<file path="src/rtl/uart_bus_master.sv">
// uart_bus_master: executes decoded UART commands as single Wishbone-classic
// transfers and returns one tagged response word per accepted command.
// Revision: 1.0
`default_nettype none

module uart_bus_master #(
  parameter int TIMEOUT_CYCLES  = 255,
  parameter bit AUTOINC_DEFAULT = 1'b0
) (
  input  logic        i_clk,
  input  logic        rst,
  input  logic        i_stb,
  input  logic [33:0] i_word,
  output logic        o_dropped,
  output logic        o_wb_cyc,
  output logic        o_wb_stb,
  output logic        o_wb_we,
  output logic [31:0] o_wb_addr,
  output logic [31:0] o_wb_data,
  output logic [3:0]  o_wb_sel,
  input  logic        i_wb_ack,
  input  logic        i_wb_err,
  input  logic [31:0] i_wb_data,
  output logic        o_rsp_stb,
  output logic [33:0] o_rsp_word,
  input  logic        i_rsp_ready
);

  localparam logic [1:0] ST_IDLE = 2'd0;
  localparam logic [1:0] ST_BUS  = 2'd1;
  localparam logic [1:0] ST_RSP  = 2'd2;

  localparam logic [15:0] TO_LAST = 16'(TIMEOUT_CYCLES - 1);

  logic [1:0]  state_q,    state_d;
  logic [31:0] addr_q,     addr_d;
  logic        autoinc_q,  autoinc_d;
  logic [15:0] cnt_q,      cnt_d;
  logic        cyc_q,      cyc_d;
  logic        we_q,       we_d;
  logic [31:0] wb_addr_q,  wb_addr_d;
  logic [31:0] wb_data_q,  wb_data_d;
  logic        rsp_stb_q,  rsp_stb_d;
  logic [33:0] rsp_word_q, rsp_word_d;
  logic        dropped_q,  dropped_d;

  always_comb begin
    state_d    = state_q;
    addr_d     = addr_q;
    autoinc_d  = autoinc_q;
    cnt_d      = cnt_q;
    cyc_d      = cyc_q;
    we_d       = we_q;
    wb_addr_d  = wb_addr_q;
    wb_data_d  = wb_data_q;
    rsp_stb_d  = rsp_stb_q;
    rsp_word_d = rsp_word_q;
    dropped_d  = 1'b0;

    case (state_q)
      ST_IDLE: begin
        if (i_stb) begin
          case (i_word[33:32])
            2'b10: begin
              addr_d     = i_word[31:0];
              rsp_word_d = {2'b10, i_word[31:0]};
              rsp_stb_d  = 1'b1;
              state_d    = ST_RSP;
            end
            2'b11: begin
              autoinc_d  = i_word[0];
              rsp_word_d = {2'b10, 31'b0, i_word[0]};
              rsp_stb_d  = 1'b1;
              state_d    = ST_RSP;
            end
            default: begin
              we_d      = i_word[32];
              wb_data_d = i_word[31:0];
              wb_addr_d = addr_q;
              cnt_d     = 16'd0;
              cyc_d     = 1'b1;
              state_d   = ST_BUS;
            end
          endcase
        end
      end
      ST_BUS: begin
        cnt_d     = cnt_q + 16'd1;
        dropped_d = i_stb;
        // ack wins over err, err over timeout
        if (i_wb_ack) begin
          cyc_d      = 1'b0;
          rsp_stb_d  = 1'b1;
          rsp_word_d = we_q ? {2'b01, addr_q} : {2'b00, i_wb_data};
          if (autoinc_q) addr_d = addr_q + 32'd1;
          state_d    = ST_RSP;
        end else if (i_wb_err || (cnt_q == TO_LAST)) begin
          cyc_d      = 1'b0;
          rsp_stb_d  = 1'b1;
          rsp_word_d = {2'b11, addr_q};
          state_d    = ST_RSP;
        end
      end
      ST_RSP: begin
        dropped_d = i_stb;
        if (i_rsp_ready) begin
          rsp_stb_d = 1'b0;
          state_d   = ST_IDLE;
        end
      end
      default: begin
        state_d   = ST_IDLE;
        cyc_d     = 1'b0;
        rsp_stb_d = 1'b0;
      end
    endcase
  end

  always_ff @(posedge i_clk) begin
    if (rst) begin
      state_q    <= ST_IDLE;
      addr_q     <= 32'd0;
      autoinc_q  <= AUTOINC_DEFAULT;
      cnt_q      <= 16'd0;
      cyc_q      <= 1'b0;
      we_q       <= 1'b0;
      wb_addr_q  <= 32'd0;
      wb_data_q  <= 32'd0;
      rsp_stb_q  <= 1'b0;
      rsp_word_q <= 34'd0;
      dropped_q  <= 1'b0;
    end else begin
      state_q    <= state_d;
      addr_q     <= addr_d;
      autoinc_q  <= autoinc_d;
      cnt_q      <= cnt_d;
      cyc_q      <= cyc_d;
      we_q       <= we_d;
      wb_addr_q  <= wb_addr_d;
      wb_data_q  <= wb_data_d;
      rsp_stb_q  <= rsp_stb_d;
      rsp_word_q <= rsp_word_d;
      dropped_q  <= dropped_d;
    end
  end

  assign o_dropped  = dropped_q;
  assign o_wb_cyc   = cyc_q;
  assign o_wb_stb   = cyc_q;
  assign o_wb_we    = we_q;
  assign o_wb_addr  = wb_addr_q;
  assign o_wb_data  = wb_data_q;
  assign o_wb_sel   = 4'hF;
  assign o_rsp_stb  = rsp_stb_q;
  assign o_rsp_word = rsp_word_q;

endmodule

`default_nettype wire
</file>
<file path="config.mk">
export PLATFORM = asap7
export DESIGN_NAME = uart_bus_master
export DESIGN_NICKNAME = d
export VERILOG_FILES = /design/src/rtl/uart_bus_master.sv
export SDC_FILE = /design/constraint.sdc
export NUM_CORES = 1
export LEC_CHECK = 0
export BUFFER_PORTS_ARGS = -buffer_cell BUFx2_ASAP7_75t_R
export CORE_MARGIN = 1
export CORE_UTILIZATION = 29
export CORNER = BC
export CTS_CLUSTER_DIAMETER = 20
export CTS_CLUSTER_SIZE = 25
export DETAILED_ROUTE_END_ITERATION = 6
export PLACE_DENSITY = 0.51
export SYNTH_ARGS = -nofsm -noshare
export SYNTH_HDL_FRONTEND = slang
export SYNTH_SLANG_ARGS = --single-unit
export TNS_END_PERCENT = 20
</file>
<file path="constraint.sdc">
# times in ps, capacitances in fF
create_clock -name i_clk -period 300 [get_ports i_clk]
set_input_delay 15 -clock i_clk [delete_from_list [all_inputs] [get_ports i_clk]]
set_output_delay 15 -clock i_clk [all_outputs]
set_load 3 [all_outputs]
</file>
==> results.yml, run 1 <==
logic_synthesis:
  synthCells: 983
  yosysTopAreaCell: "DFFHQNx1"
  synthFlopType: "DFFHQNx1"
  synth.area.top_cells: "DFFHQNx1 (37%), OA211x2 (14%), AO21x1 (11%)"
  synth-async-reset-ratio_pct: 0
  yosysUniqueCellTypes: 34
  yosysSeqAreaShare_pct: 37.5
  netlist.area_leader.share_pct: 37.5
  ys_seq_elements: 153
  ys_warn_count: 1
  syn_area_per_cell_um2: 0.121
  syn_area_um2: 119
timing:
  max_clock_freq_mhz: 3740
  hold_viol_final: 0
  tightest_slew_ps: 127
  relSlewSlack_pct: 60.2
  worst_slack_ps: 32.6
  finalSetupViolations: 0
  fin_crit_ps: 267
  final.period_utilization_pct: 89.1
  skew_ps: 4.77
  finalMaxSlewViolations: 0
  rsz0062_at_grt: "no"
  tns_ps: 0
  fin_hold_ws_ps: 4.11
power:
  total_power_mw: 2.21
  power.leakage_nw: 90.4
  vdd_drop_max_mv: 4.71
  power.density_nw_per_um2: 15100
setup_path:
  slowest_delay_ps: 58
  crit_chain: "INVx1, BUFx3, NAND2x1, BUFx3, OR3x1, OAI21x1, BUFx2, AOI221x1, BUFx2"
  path_class: "reg -> reg"
  startpoint_type: "register"
  cp-end-kind: "register"
  cp_slowest_cell: "DFFHQNx1"
  cpLargestDelayFamily: "buffers and inverters"
  crit_required_ps: 361
  critPathMaxFanout: 40
  rrSetupSlack_ps: 33
  arrival_ps: 328
  critPathBufInv: 5
cells_and_area:
  final_cell_mix: "BUFx2 (306), DFFHQNx1 (153), AO21x1 (151), INVx1 (143), OA211x2 (143)"
  syn_to_final_growth_pct: 23.0
  drive_above_1_share_pct: 45.1
  post-route-cell-area_um2: 146
  diodes: 0
  layout_commonest_cell: "BUFx2"
  utilization_pct: 36.3
  nets: 1307
  instances_no_fill: 1396
cts:
  cts_buffers: 17
  cts_buffer_depth: 2
  htreeDepth: 4
  cts_tree: "done"
  post-cts-setup-buffer-count: 0
  ctsResizeCount: 0
  worstSkewPairLatency_ps: 66
  root_buffer: "BUFx4"
  cts_num_sinks: 153
  clkSlewWorstSetupHoldPaths_ps: 13
floorplanning:
  start_util_pct: 29.5
  die_area_um2: 496
  core_um2: 404
  die_y_um: 22.3
  placementRows: 74
  pin_count: 179
  fp.dieW_um: 22.3
global_routing:
  overflow: 0
  grt_max_degree: 60
  grt_first_pass_wirelength_mm: 5.54
  grt_pass1_vias: 9227
  grtUsageTotal_pct: 9.01
placement:
  dpl_cell_area_um2: 131
  placed_cells: 1232
  dp_slack_ps: 40.6
  place_congestion: 0.555
  io_buffers: 174
  dp_hpwl_mm: 2.63
routing:
  num_vias: 10400
  dr.pass1.iters: 4
  drtIter0Drc: 255
  vias_per_cell: 7.48
  totalWireLength_mm: 3.75
  post-route-drc-count: 0
  wl_per_cell_um: 2.69
  drtAntennaViolNets: 0
hold_path:
  hold_class: "in -> reg"
outcome:
  status: "finished, final reports clean"
run:
  maxCapViolations: 0
-- worst paths after layout --
path	start	to	cells past startpoint
setup / recovery	state_q[0]$_SDFFE_PP0P_	addr_q[14]$_SDFFE_PP0P_	9
hold / removal	rst	o_rsp_stb$_SDFFE_PP0P_	4
setup reg to reg	state_q[0]$_SDFFE_PP0P_	addr_q[14]$_SDFFE_PP0P_	9
hold reg to reg	cnt_q[10]$_SDFFE_PP0P_	cnt_q[10]$_SDFFE_PP0P_	1
-- cell families after synthesis --
logic type | synth area share [%]
DFF | 37.5
other | 0.0367
buffers and inverters | 11.5
and+or+nand+nor | 15.7
AOI/OAI and AO/OA | 35.0
xor gates and xnor gates | 0.269
-- flip-flops by register name, summed over array words and instances (netlist names) --
register / cells
o_rsp_word: 34
addr_q: 32
o_wb_addr: 32
o_wb_data: 32
cnt_q: 16
state_q: 2
autoinc_q: 1
o_dropped: 1
o_rsp_stb: 1
o_wb_cyc: 1
o_wb_we: 1
-- Yosys cell counts, drive strengths merged (10+ instances only) --
master    n
NOR2     10
OR5      14
OR4      16
DFFHQN  153
OAI21    19
AO21    151
OR2      10
AND3     23
OA21     22
OR3      28
INV     144
OA211   143
BUF      98
NAND2    74
AND2     16
AOI21    13
-- layer usage --
metal	routed length [µm]	up-vias	global-route usage, %
M4	382	113	2.91
M5	127	0	2.71
M2	1680	5706	23.7
M6	0	0	0
M1	-	3950	-
M7	0	-	0
M3	1560	671	15.1
-- power by group --
group          switching (mW)  internal [mW]  total [mW]  leakage [nW]
Combinational           0.258          0.238       0.496          60.0
Sequential             0.0286          0.848       0.877          24.9
Clock                   0.347          0.486       0.833          5.44
Total                   0.634           1.57        2.21          90.4
-- final cells by class --
| cell class | count | area, µm² |
|---|---|---|
| clock buffer | 23 | 4.94 |
| clock inverter | 9 | 0.875 |
| fill | 2064 | 257 |
| inverter | 144 | 6.31 |
| multi-input combinational | 587 | 60.8 |
| sequential | 153 | 44.6 |
| tap | 148 | 4.32 |
| tie | 4 | 0.175 |
| timing repair buffer | 328 | 24.4 |
-- worst reg2reg max path: cells and delay by family, from the launching register on --
family,cells,stage delay (ps)
and+or+nand+nor,2,61
AOI/OAI and AO/OA,2,17
buffers and inverters,5,130
DFF,1,58
-- what timing repair did --
item | 4_1_cts | 5_1_grt
setup endpoints to repair | 0 | 0
hold endpoints to repair | 113 | 4
hold buffers | 128 | 4
(Power assumes the default switching activity.)
==> inputs of run 2 (changes only) <==
- CORE_UTILIZATION: 29 -> 57
- PLACE_DENSITY: 0.51 -> 0.85
==> run 2 against run 1 <==
Effect of this change:
- first-iteration DRC count grew 26%
- non-clock buffer count shrank 28
- clock-buffer cell count grew 5
- sequential share of layout area grew 0.52 points
==> results.yml, run 2 (synthesis gave the netlist of run 1 again) <==
routing:
  m3_length_mm: 1.40
  dr.pass1.iters: 4
  wirelength_m2_mm: 1.06
  route.m4.wl_um: 537
  vias_per_cell: 7.84
  drtAntennaViolNets: 0
  post-route-drc-count: 0
  num_vias: 10400
  totalWireLength_mm: 3.11
  drtIter0Drc: 322
  wl_per_cell_um: 2.35
cells_and_area:
  ff_latch_area_um2: 44.6
  syn_to_final_growth_pct: 21.0
  nets: 1279
  final_cell_mix: "BUFx2 (279), DFFHQNx1 (153), AO21x1 (151), INVx1 (143), OA211x2 (143)"
  largest_reg_flops: 34
  drive_above_1_share_pct: 43.8
  multiInputGateArea_um2: 60.8
  utilization_pct: 69.8
  layout_commonest_cell: "BUFx2"
  fill_cells: 984
  diodes: 0
setup_path:
  critPathMaxFanout: 12
  r2r-end: "addr_q[27]$_SDFFE_PP0P_"
  reg2reg_depth: 5
  cp-end-kind: "register"
  r2r-start: "addr_q[0]$_SDFFE_PP0P_"
  crit_required_ps: 359
  crit_chain: "OR5x1, OR4x1, OR3x1, OR3x1, OA211x2"
  critPathBufInv: 0
  cp_slowest_cell: "OR4x1"
  arrival_ps: 319
  rrSetupSlack_ps: 39
  cp_common_cell: "OR3x1"
  slowest_delay_ps: 59
  cpLargestDelayFamily: "simple AND/OR/NAND/NOR gates"
  path_class: "reg -> reg"
  startpoint_type: "register"
placement:
  dp_hpwl_mm: 2.10
  dp_slack_ps: 45.9
  place_congestion: 0.616
  io_buffers: 174
hold_path:
  min-delay-start: "i_word[7]"
  min_to: "addr_q[7]$_SDFFE_PP0P_"
  min_path_cells: 5
  hold_class: "in -> reg"
global_routing:
  grt_pass1_vias: 9147
  overflow: 0
  grt_first_pass_wirelength_mm: 4.77
  grt_max_degree: 47
  grtUsageTotal_pct: 13.8
cts:
  cts_num_sinks: 153
  post-cts-setup-buffer-count: 0
  cts_buffers: 17
  htreeDepth: 4
  root_buffer: "BUFx4"
  cts_tree: "done"
  clkSlewWorstSetupHoldPaths_ps: 13
  cts_buffer_depth: 2
  worstSkewPairLatency_ps: 63
  ctsResizeCount: 0
timing:
  tns_ps: 0
  finalSetupViolations: 0
  hold_viol_final: 0
  worst_slack_ps: 39.4
  finalMaxSlewViolations: 0
  final.period_utilization_pct: 86.9
  rsz0062_at_grt: "no"
  max_clock_freq_mhz: 3840
  skew_ps: 4.14
  tightest_slew_ps: 120
  relSlewSlack_pct: 62.4
  fin_crit_ps: 261
power:
  power.density_nw_per_um2: 15900
  vdd_drop_max_mv: 6.66
  p_switching_mw: 0.594
  power.leakage_nw: 89.8
  power_frac_clock_pct: 40.8
  p_comb_share_pct: 20.9
  seq_power_share_pct: 38.3
  internal-power_mw: 1.70
  p_sw_share_pct: 25.9
outcome:
  status: "finished, final reports clean"
floorplanning:
  fp.dieW_um: 16.5
  start_util_pct: 57.7
  pin_count: 179
  placementRows: 53
  die_y_um: 16.5
  core_um2: 206
  die_area_um2: 271
run:
  maxCapViolations: 0
==> run 2: cell types whose count changed in the layout (fill, tap and decap cells not counted), moves of 2 or more <==
cell | previous run | this run
BUFx12 | 2 | 5
BUFx2 | 306 | 279
BUFx24 | 2 | 4
BUFx3 | 19 | 21
BUFx4f | 2 | 0
INVx5 | 3 | 1
INVx6 | 3 | 0
==> run 2: cell type report <==
type                    instances  area share, %
tie cells                       4          0.121
multi-input cells             587           42.2
flip-flops and latches        153           31.0
repair buffers                300           15.5
clock buffers                  28           4.46
clock inverters                 4          0.223
inverters                     144           4.38
well taps                     106           2.15
==> run 2: power groups by stage <==
stage	Clock (mW)	Sequential [mW]	Combinational, mW
floorplan	0	0.893	0.345
global placement	0	0.899	0.439
detailed placement	0	0.900	0.441
CTS	0.935	0.877	0.471
global route	0.957	0.879	0.496
finish	0.934	0.877	0.478
==> run 2: timing repair <==
item | in CTS | in global routing
endpoints found under the hold margin | 103 | 10
setup endpoints to repair | 0 | 0
hold buffers | 93 | 10
==> run 2: worst max path at each step <==
stage | depth (start not counted) | start | endpoint
global route | 5 | addr_q[0]$_SDFFE_PP0P_ | addr_q[27]$_SDFFE_PP0P_
global placement | 5 | addr_q[0]$_SDFFE_PP0P_ | addr_q[27]$_SDFFE_PP0P_
finish | 5 | addr_q[0]$_SDFFE_PP0P_ | addr_q[27]$_SDFFE_PP0P_
detailed placement | 5 | addr_q[0]$_SDFFE_PP0P_ | addr_q[27]$_SDFFE_PP0P_
CTS | 5 | addr_q[0]$_SDFFE_PP0P_ | addr_q[27]$_SDFFE_PP0P_
floorplan | 7 | addr_q[2]$_SDFFE_PP0P_ | addr_q[31]$_SDFFE_PP0P_
==> run 2: per-stage QoR <==
step	total power, mW	instance area (µm²)	hold WS, ps	instances
5_1_grt	2.33	144	-0.0807	1326
2_1_floorplan	1.24	119	16.2	986
3_3_place_gp	1.34	130	37.4	1191
4_1_cts	2.28	143	0.107	1316
6_report	2.29	144	1.96	1326
3_5_place_dp	1.34	130	36.8	1191
==> run 2: worst reg2reg max path, stage by stage, from the launching register on <==
cell and delay, ps:
DFFHQNx1 53, OR5x1 59, OR4x1 61, OR3x1 36
OR3x1 23, OA211x2 26
==> run 2: metal layers <==
| metal | track usage (%) | up-vias |
|---|---|---|
| M1 | - | 3894 |
| M2 | 34.0 | 5414 |
| M3 | 25.5 | 953 |
| M4 | 5.05 | 131 |
| M5 | 3.57 | 2 |
| M6 | 0 | 0 |
| M7 | 0 | - |
==> inputs of run 3 (changes only) <==
- ABC_AREA: default -> 1
- CORE_MARGIN: 1 -> default
- CORE_UTILIZATION: 57 -> 58
- REMOVE_ABC_BUFFERS: default -> 1
==> run 3 against run 2 <==
Effect of this change:
- first-iteration DRC count down 39%
- non-clock buffer count up 35
- sequential share of layout area down 4.4 points
- critical endpoint is now cnt_q[2]$_SDFFE_PP0P_
- core utilization up 0.80 points
- largest cell class unchanged
- via count up 8.8%
- combinational power up 33%
- critical path depth up 1
- fmax down 3.4%
==> results.yml, run 3 <==
outcome:
  status: "finished, final reports clean"
global_routing:
  m2_usage_pct: 28.3
  overflow: 0
  grt_first_pass_wirelength_mm: 5.13
  use_m3_pct: 27.1
  gr-usage-m4_pct: 3.80
  grtUsageTotal_pct: 12.9
  busiest_layer: "M2"
  grt_max_degree: 73
  grt_pass1_vias: 10900
cts:
  htreeDepth: 4
  ctsHoldBuffers: 140
  ctsResizeCount: 0
  post-cts-setup-buffer-count: 0
  worstSkewPairLatency_ps: 63
  clkSlewWorstSetupHoldPaths_ps: 13
  cts_tree: "done"
  cts_buffer_depth: 2
  cts_num_sinks: 153
  root_buffer: "BUFx4"
  cts_buffers: 17
floorplanning:
  pin_count: 179
  die_y_um: 17.5
  start_util_pct: 58.6
  core_um2: 238
  die_area_um2: 306
  placementRows: 57
  fp.dieW_um: 17.5
timing:
  relSlewSlack_pct: 47.7
  fin_crit_ps: 270
  finalMaxSlewViolations: 0
  max_clock_freq_mhz: 3710
  tightest_slew_ps: 167
  hold_viol_final: 0
  finalSetupViolations: 0
  rsz0062_at_grt: "no"
  skew_ps: 4.90
  final.period_utilization_pct: 89.9
logic_synthesis:
  synthFlopType: "DFFHQNx1"
  synth-async-reset-ratio_pct: 0
  ys_seq_elements: 153
  yosysTopAreaCell: "DFFHQNx1"
  ys_warn_count: 1
  synth_commonest_cells: "INVx1 (208), DFFHQNx1 (153), OA21x2 (137), NAND2x1 (128), NOR2x1 (111)"
  syn_area_um2: 139
  netlist.area_leader.share_pct: 32.1
  syn_area_per_cell_um2: 0.116
  yosysMostFrequentCell: "INVx1"
  synth.area.top_cells: "DFFHQNx1 (32%), OA21x2 (10%), NAND2x1 (8.0%)"
  synthCells: 1197
  yosysUniqueCellTypes: 30
  yosysSeqAreaShare_pct: 32.1
cells_and_area:
  instances_no_fill: 1605
  final_cell_mix: "BUFx2 (319), INVx1 (206), DFFHQNx1 (153), OA21x2 (137), NAND2x1 (127)"
  multiInputGateArea_um2: 79.5
  diodes: 0
  ff_latch_area_um2: 44.6
  layout_commonest_cell: "BUFx2"
  fill_cells: 1127
  nets: 1550
  largest_reg_flops: 34
  syn_to_final_growth_pct: 20.6
  drive_above_1_share_pct: 38.4
power:
  seq_power_share_pct: 38.3
  internal-power_mw: 1.63
  p_sw_share_pct: 31.3
  power.density_nw_per_um2: 14100
  p_switching_mw: 0.742
  total_power_mw: 2.37
  p_comb_share_pct: 26.8
  power.leakage_nw: 102
  vdd_drop_max_mv: 5.48
  power_frac_clock_pct: 34.9
routing:
  vias_per_cell: 7.04
  wl_per_cell_um: 2.00
  drtAntennaViolNets: 0
  num_vias: 11300
  post-route-drc-count: 0
  dr.pass1.iters: 4
  drtIter0Drc: 195
  totalWireLength_mm: 3.22
hold_path:
  min_path_cells: 6
  min-delay-start: "i_wb_data[27]"
  hold_class: "in -> reg"
  min_to: "o_rsp_word[27]$_SDFFE_PP0P_"
run:
  maxCapViolations: 0
setup_path:
  cp-end-kind: "register"
  arrival_ps: 328
  startpoint_type: "register"
  crit_required_ps: 358
  path_class: "reg -> reg"
  r2r-end: "cnt_q[2]$_SDFFE_PP0P_"
  reg2reg_depth: 6
  r2r-start: "state_q[1]$_SDFFE_PP0P_"
  rrSetupSlack_ps: 30
  critPathMaxFanout: 66
placement:
  placed_cells: 1430
  dp_hpwl_mm: 2.16
  place_congestion: 0.583
  io_buffers: 174
[run 3: final cells by class]
cell class / count / area share [%]
clock inverters: 7 / 0.339
clock buffers: 25 / 3.10
well taps: 114 / 1.98
inverters: 212 / 5.58
multi-input cells: 755 / 47.4
flip-flops and latches: 153 / 26.6
tie cells: 4 / 0.104
repair buffers: 335 / 15.0
[run 3: per-stage QoR]
step	setup slack (ps)	hold WS [ps]	util, %	setup TNS, ps	instance area (µm²)
after floorplan	-201	9.73	-	-20441	133
after global placement	39.8	34.1	63.8	0	152
after detailed placement	36.1	34.2	63.8	0	152
after CTS	40.8	0.0387	70.5	0	168
after global routing	28.4	0.234	70.6	0	168
final	30.4	1.09	70.6	0	168
[run 3: per-layer routing]
metal	wire [µm]	share of wire (%)
M4	386	12
M3	1610	50
M7	0	0
M5	124	3.9
M6	0	0
M2	1100	34
[run 3: power groups by stage]
stage                     combinational, mW  clock [mW]  sequential [mW]
after floorplan                       0.456           0            0.925
after global placement                0.576           0            0.930
after detailed placement              0.582           0            0.931
after CTS                             0.629       0.822            0.908
after global routing                  0.659       0.846            0.911
final                                 0.635       0.826            0.908
[run 3: kinds of logic (layout without fill, tap and decap cells)]
family	count (synthesis)	after routing	share of synthesized area, %
AOI/OAI and AO/OA	387	387	30.3
DFF	153	153	32.1
xor gates and xnor gates	7	7	0.807
other	1	4	0.0314
and+or+nand+nor	361	361	25.9
buffers and inverters	288	579	10.9
[run 3: how the worst max path moves through the flow]
stage	cells past startpoint	to	slack, ps	startpoint
detailed placement	6	cnt_q[7]$_SDFFE_PP0P_	36	state_q[1]$_SDFFE_PP0P_
global route	6	cnt_q[7]$_SDFFE_PP0P_	28	state_q[1]$_SDFFE_PP0P_
CTS	6	cnt_q[7]$_SDFFE_PP0P_	41	state_q[1]$_SDFFE_PP0P_
floorplan	6	o_rsp_word[33]$_SDFFE_PP0P_	-201	state_q[0]$_SDFFE_PP0P_
global placement	6	cnt_q[7]$_SDFFE_PP0P_	40	state_q[1]$_SDFFE_PP0P_
finish	6	cnt_q[2]$_SDFFE_PP0P_	30	state_q[1]$_SDFFE_PP0P_
[run 3: worst max-delay path, stage by stage (launching register included)]
cell and delay (ps):
DFFHQNx1 59, AND2x2 25, NAND2x1 13, NOR2x2 12, BUFx6f 31, NOR2x1 58
OA211x2 53
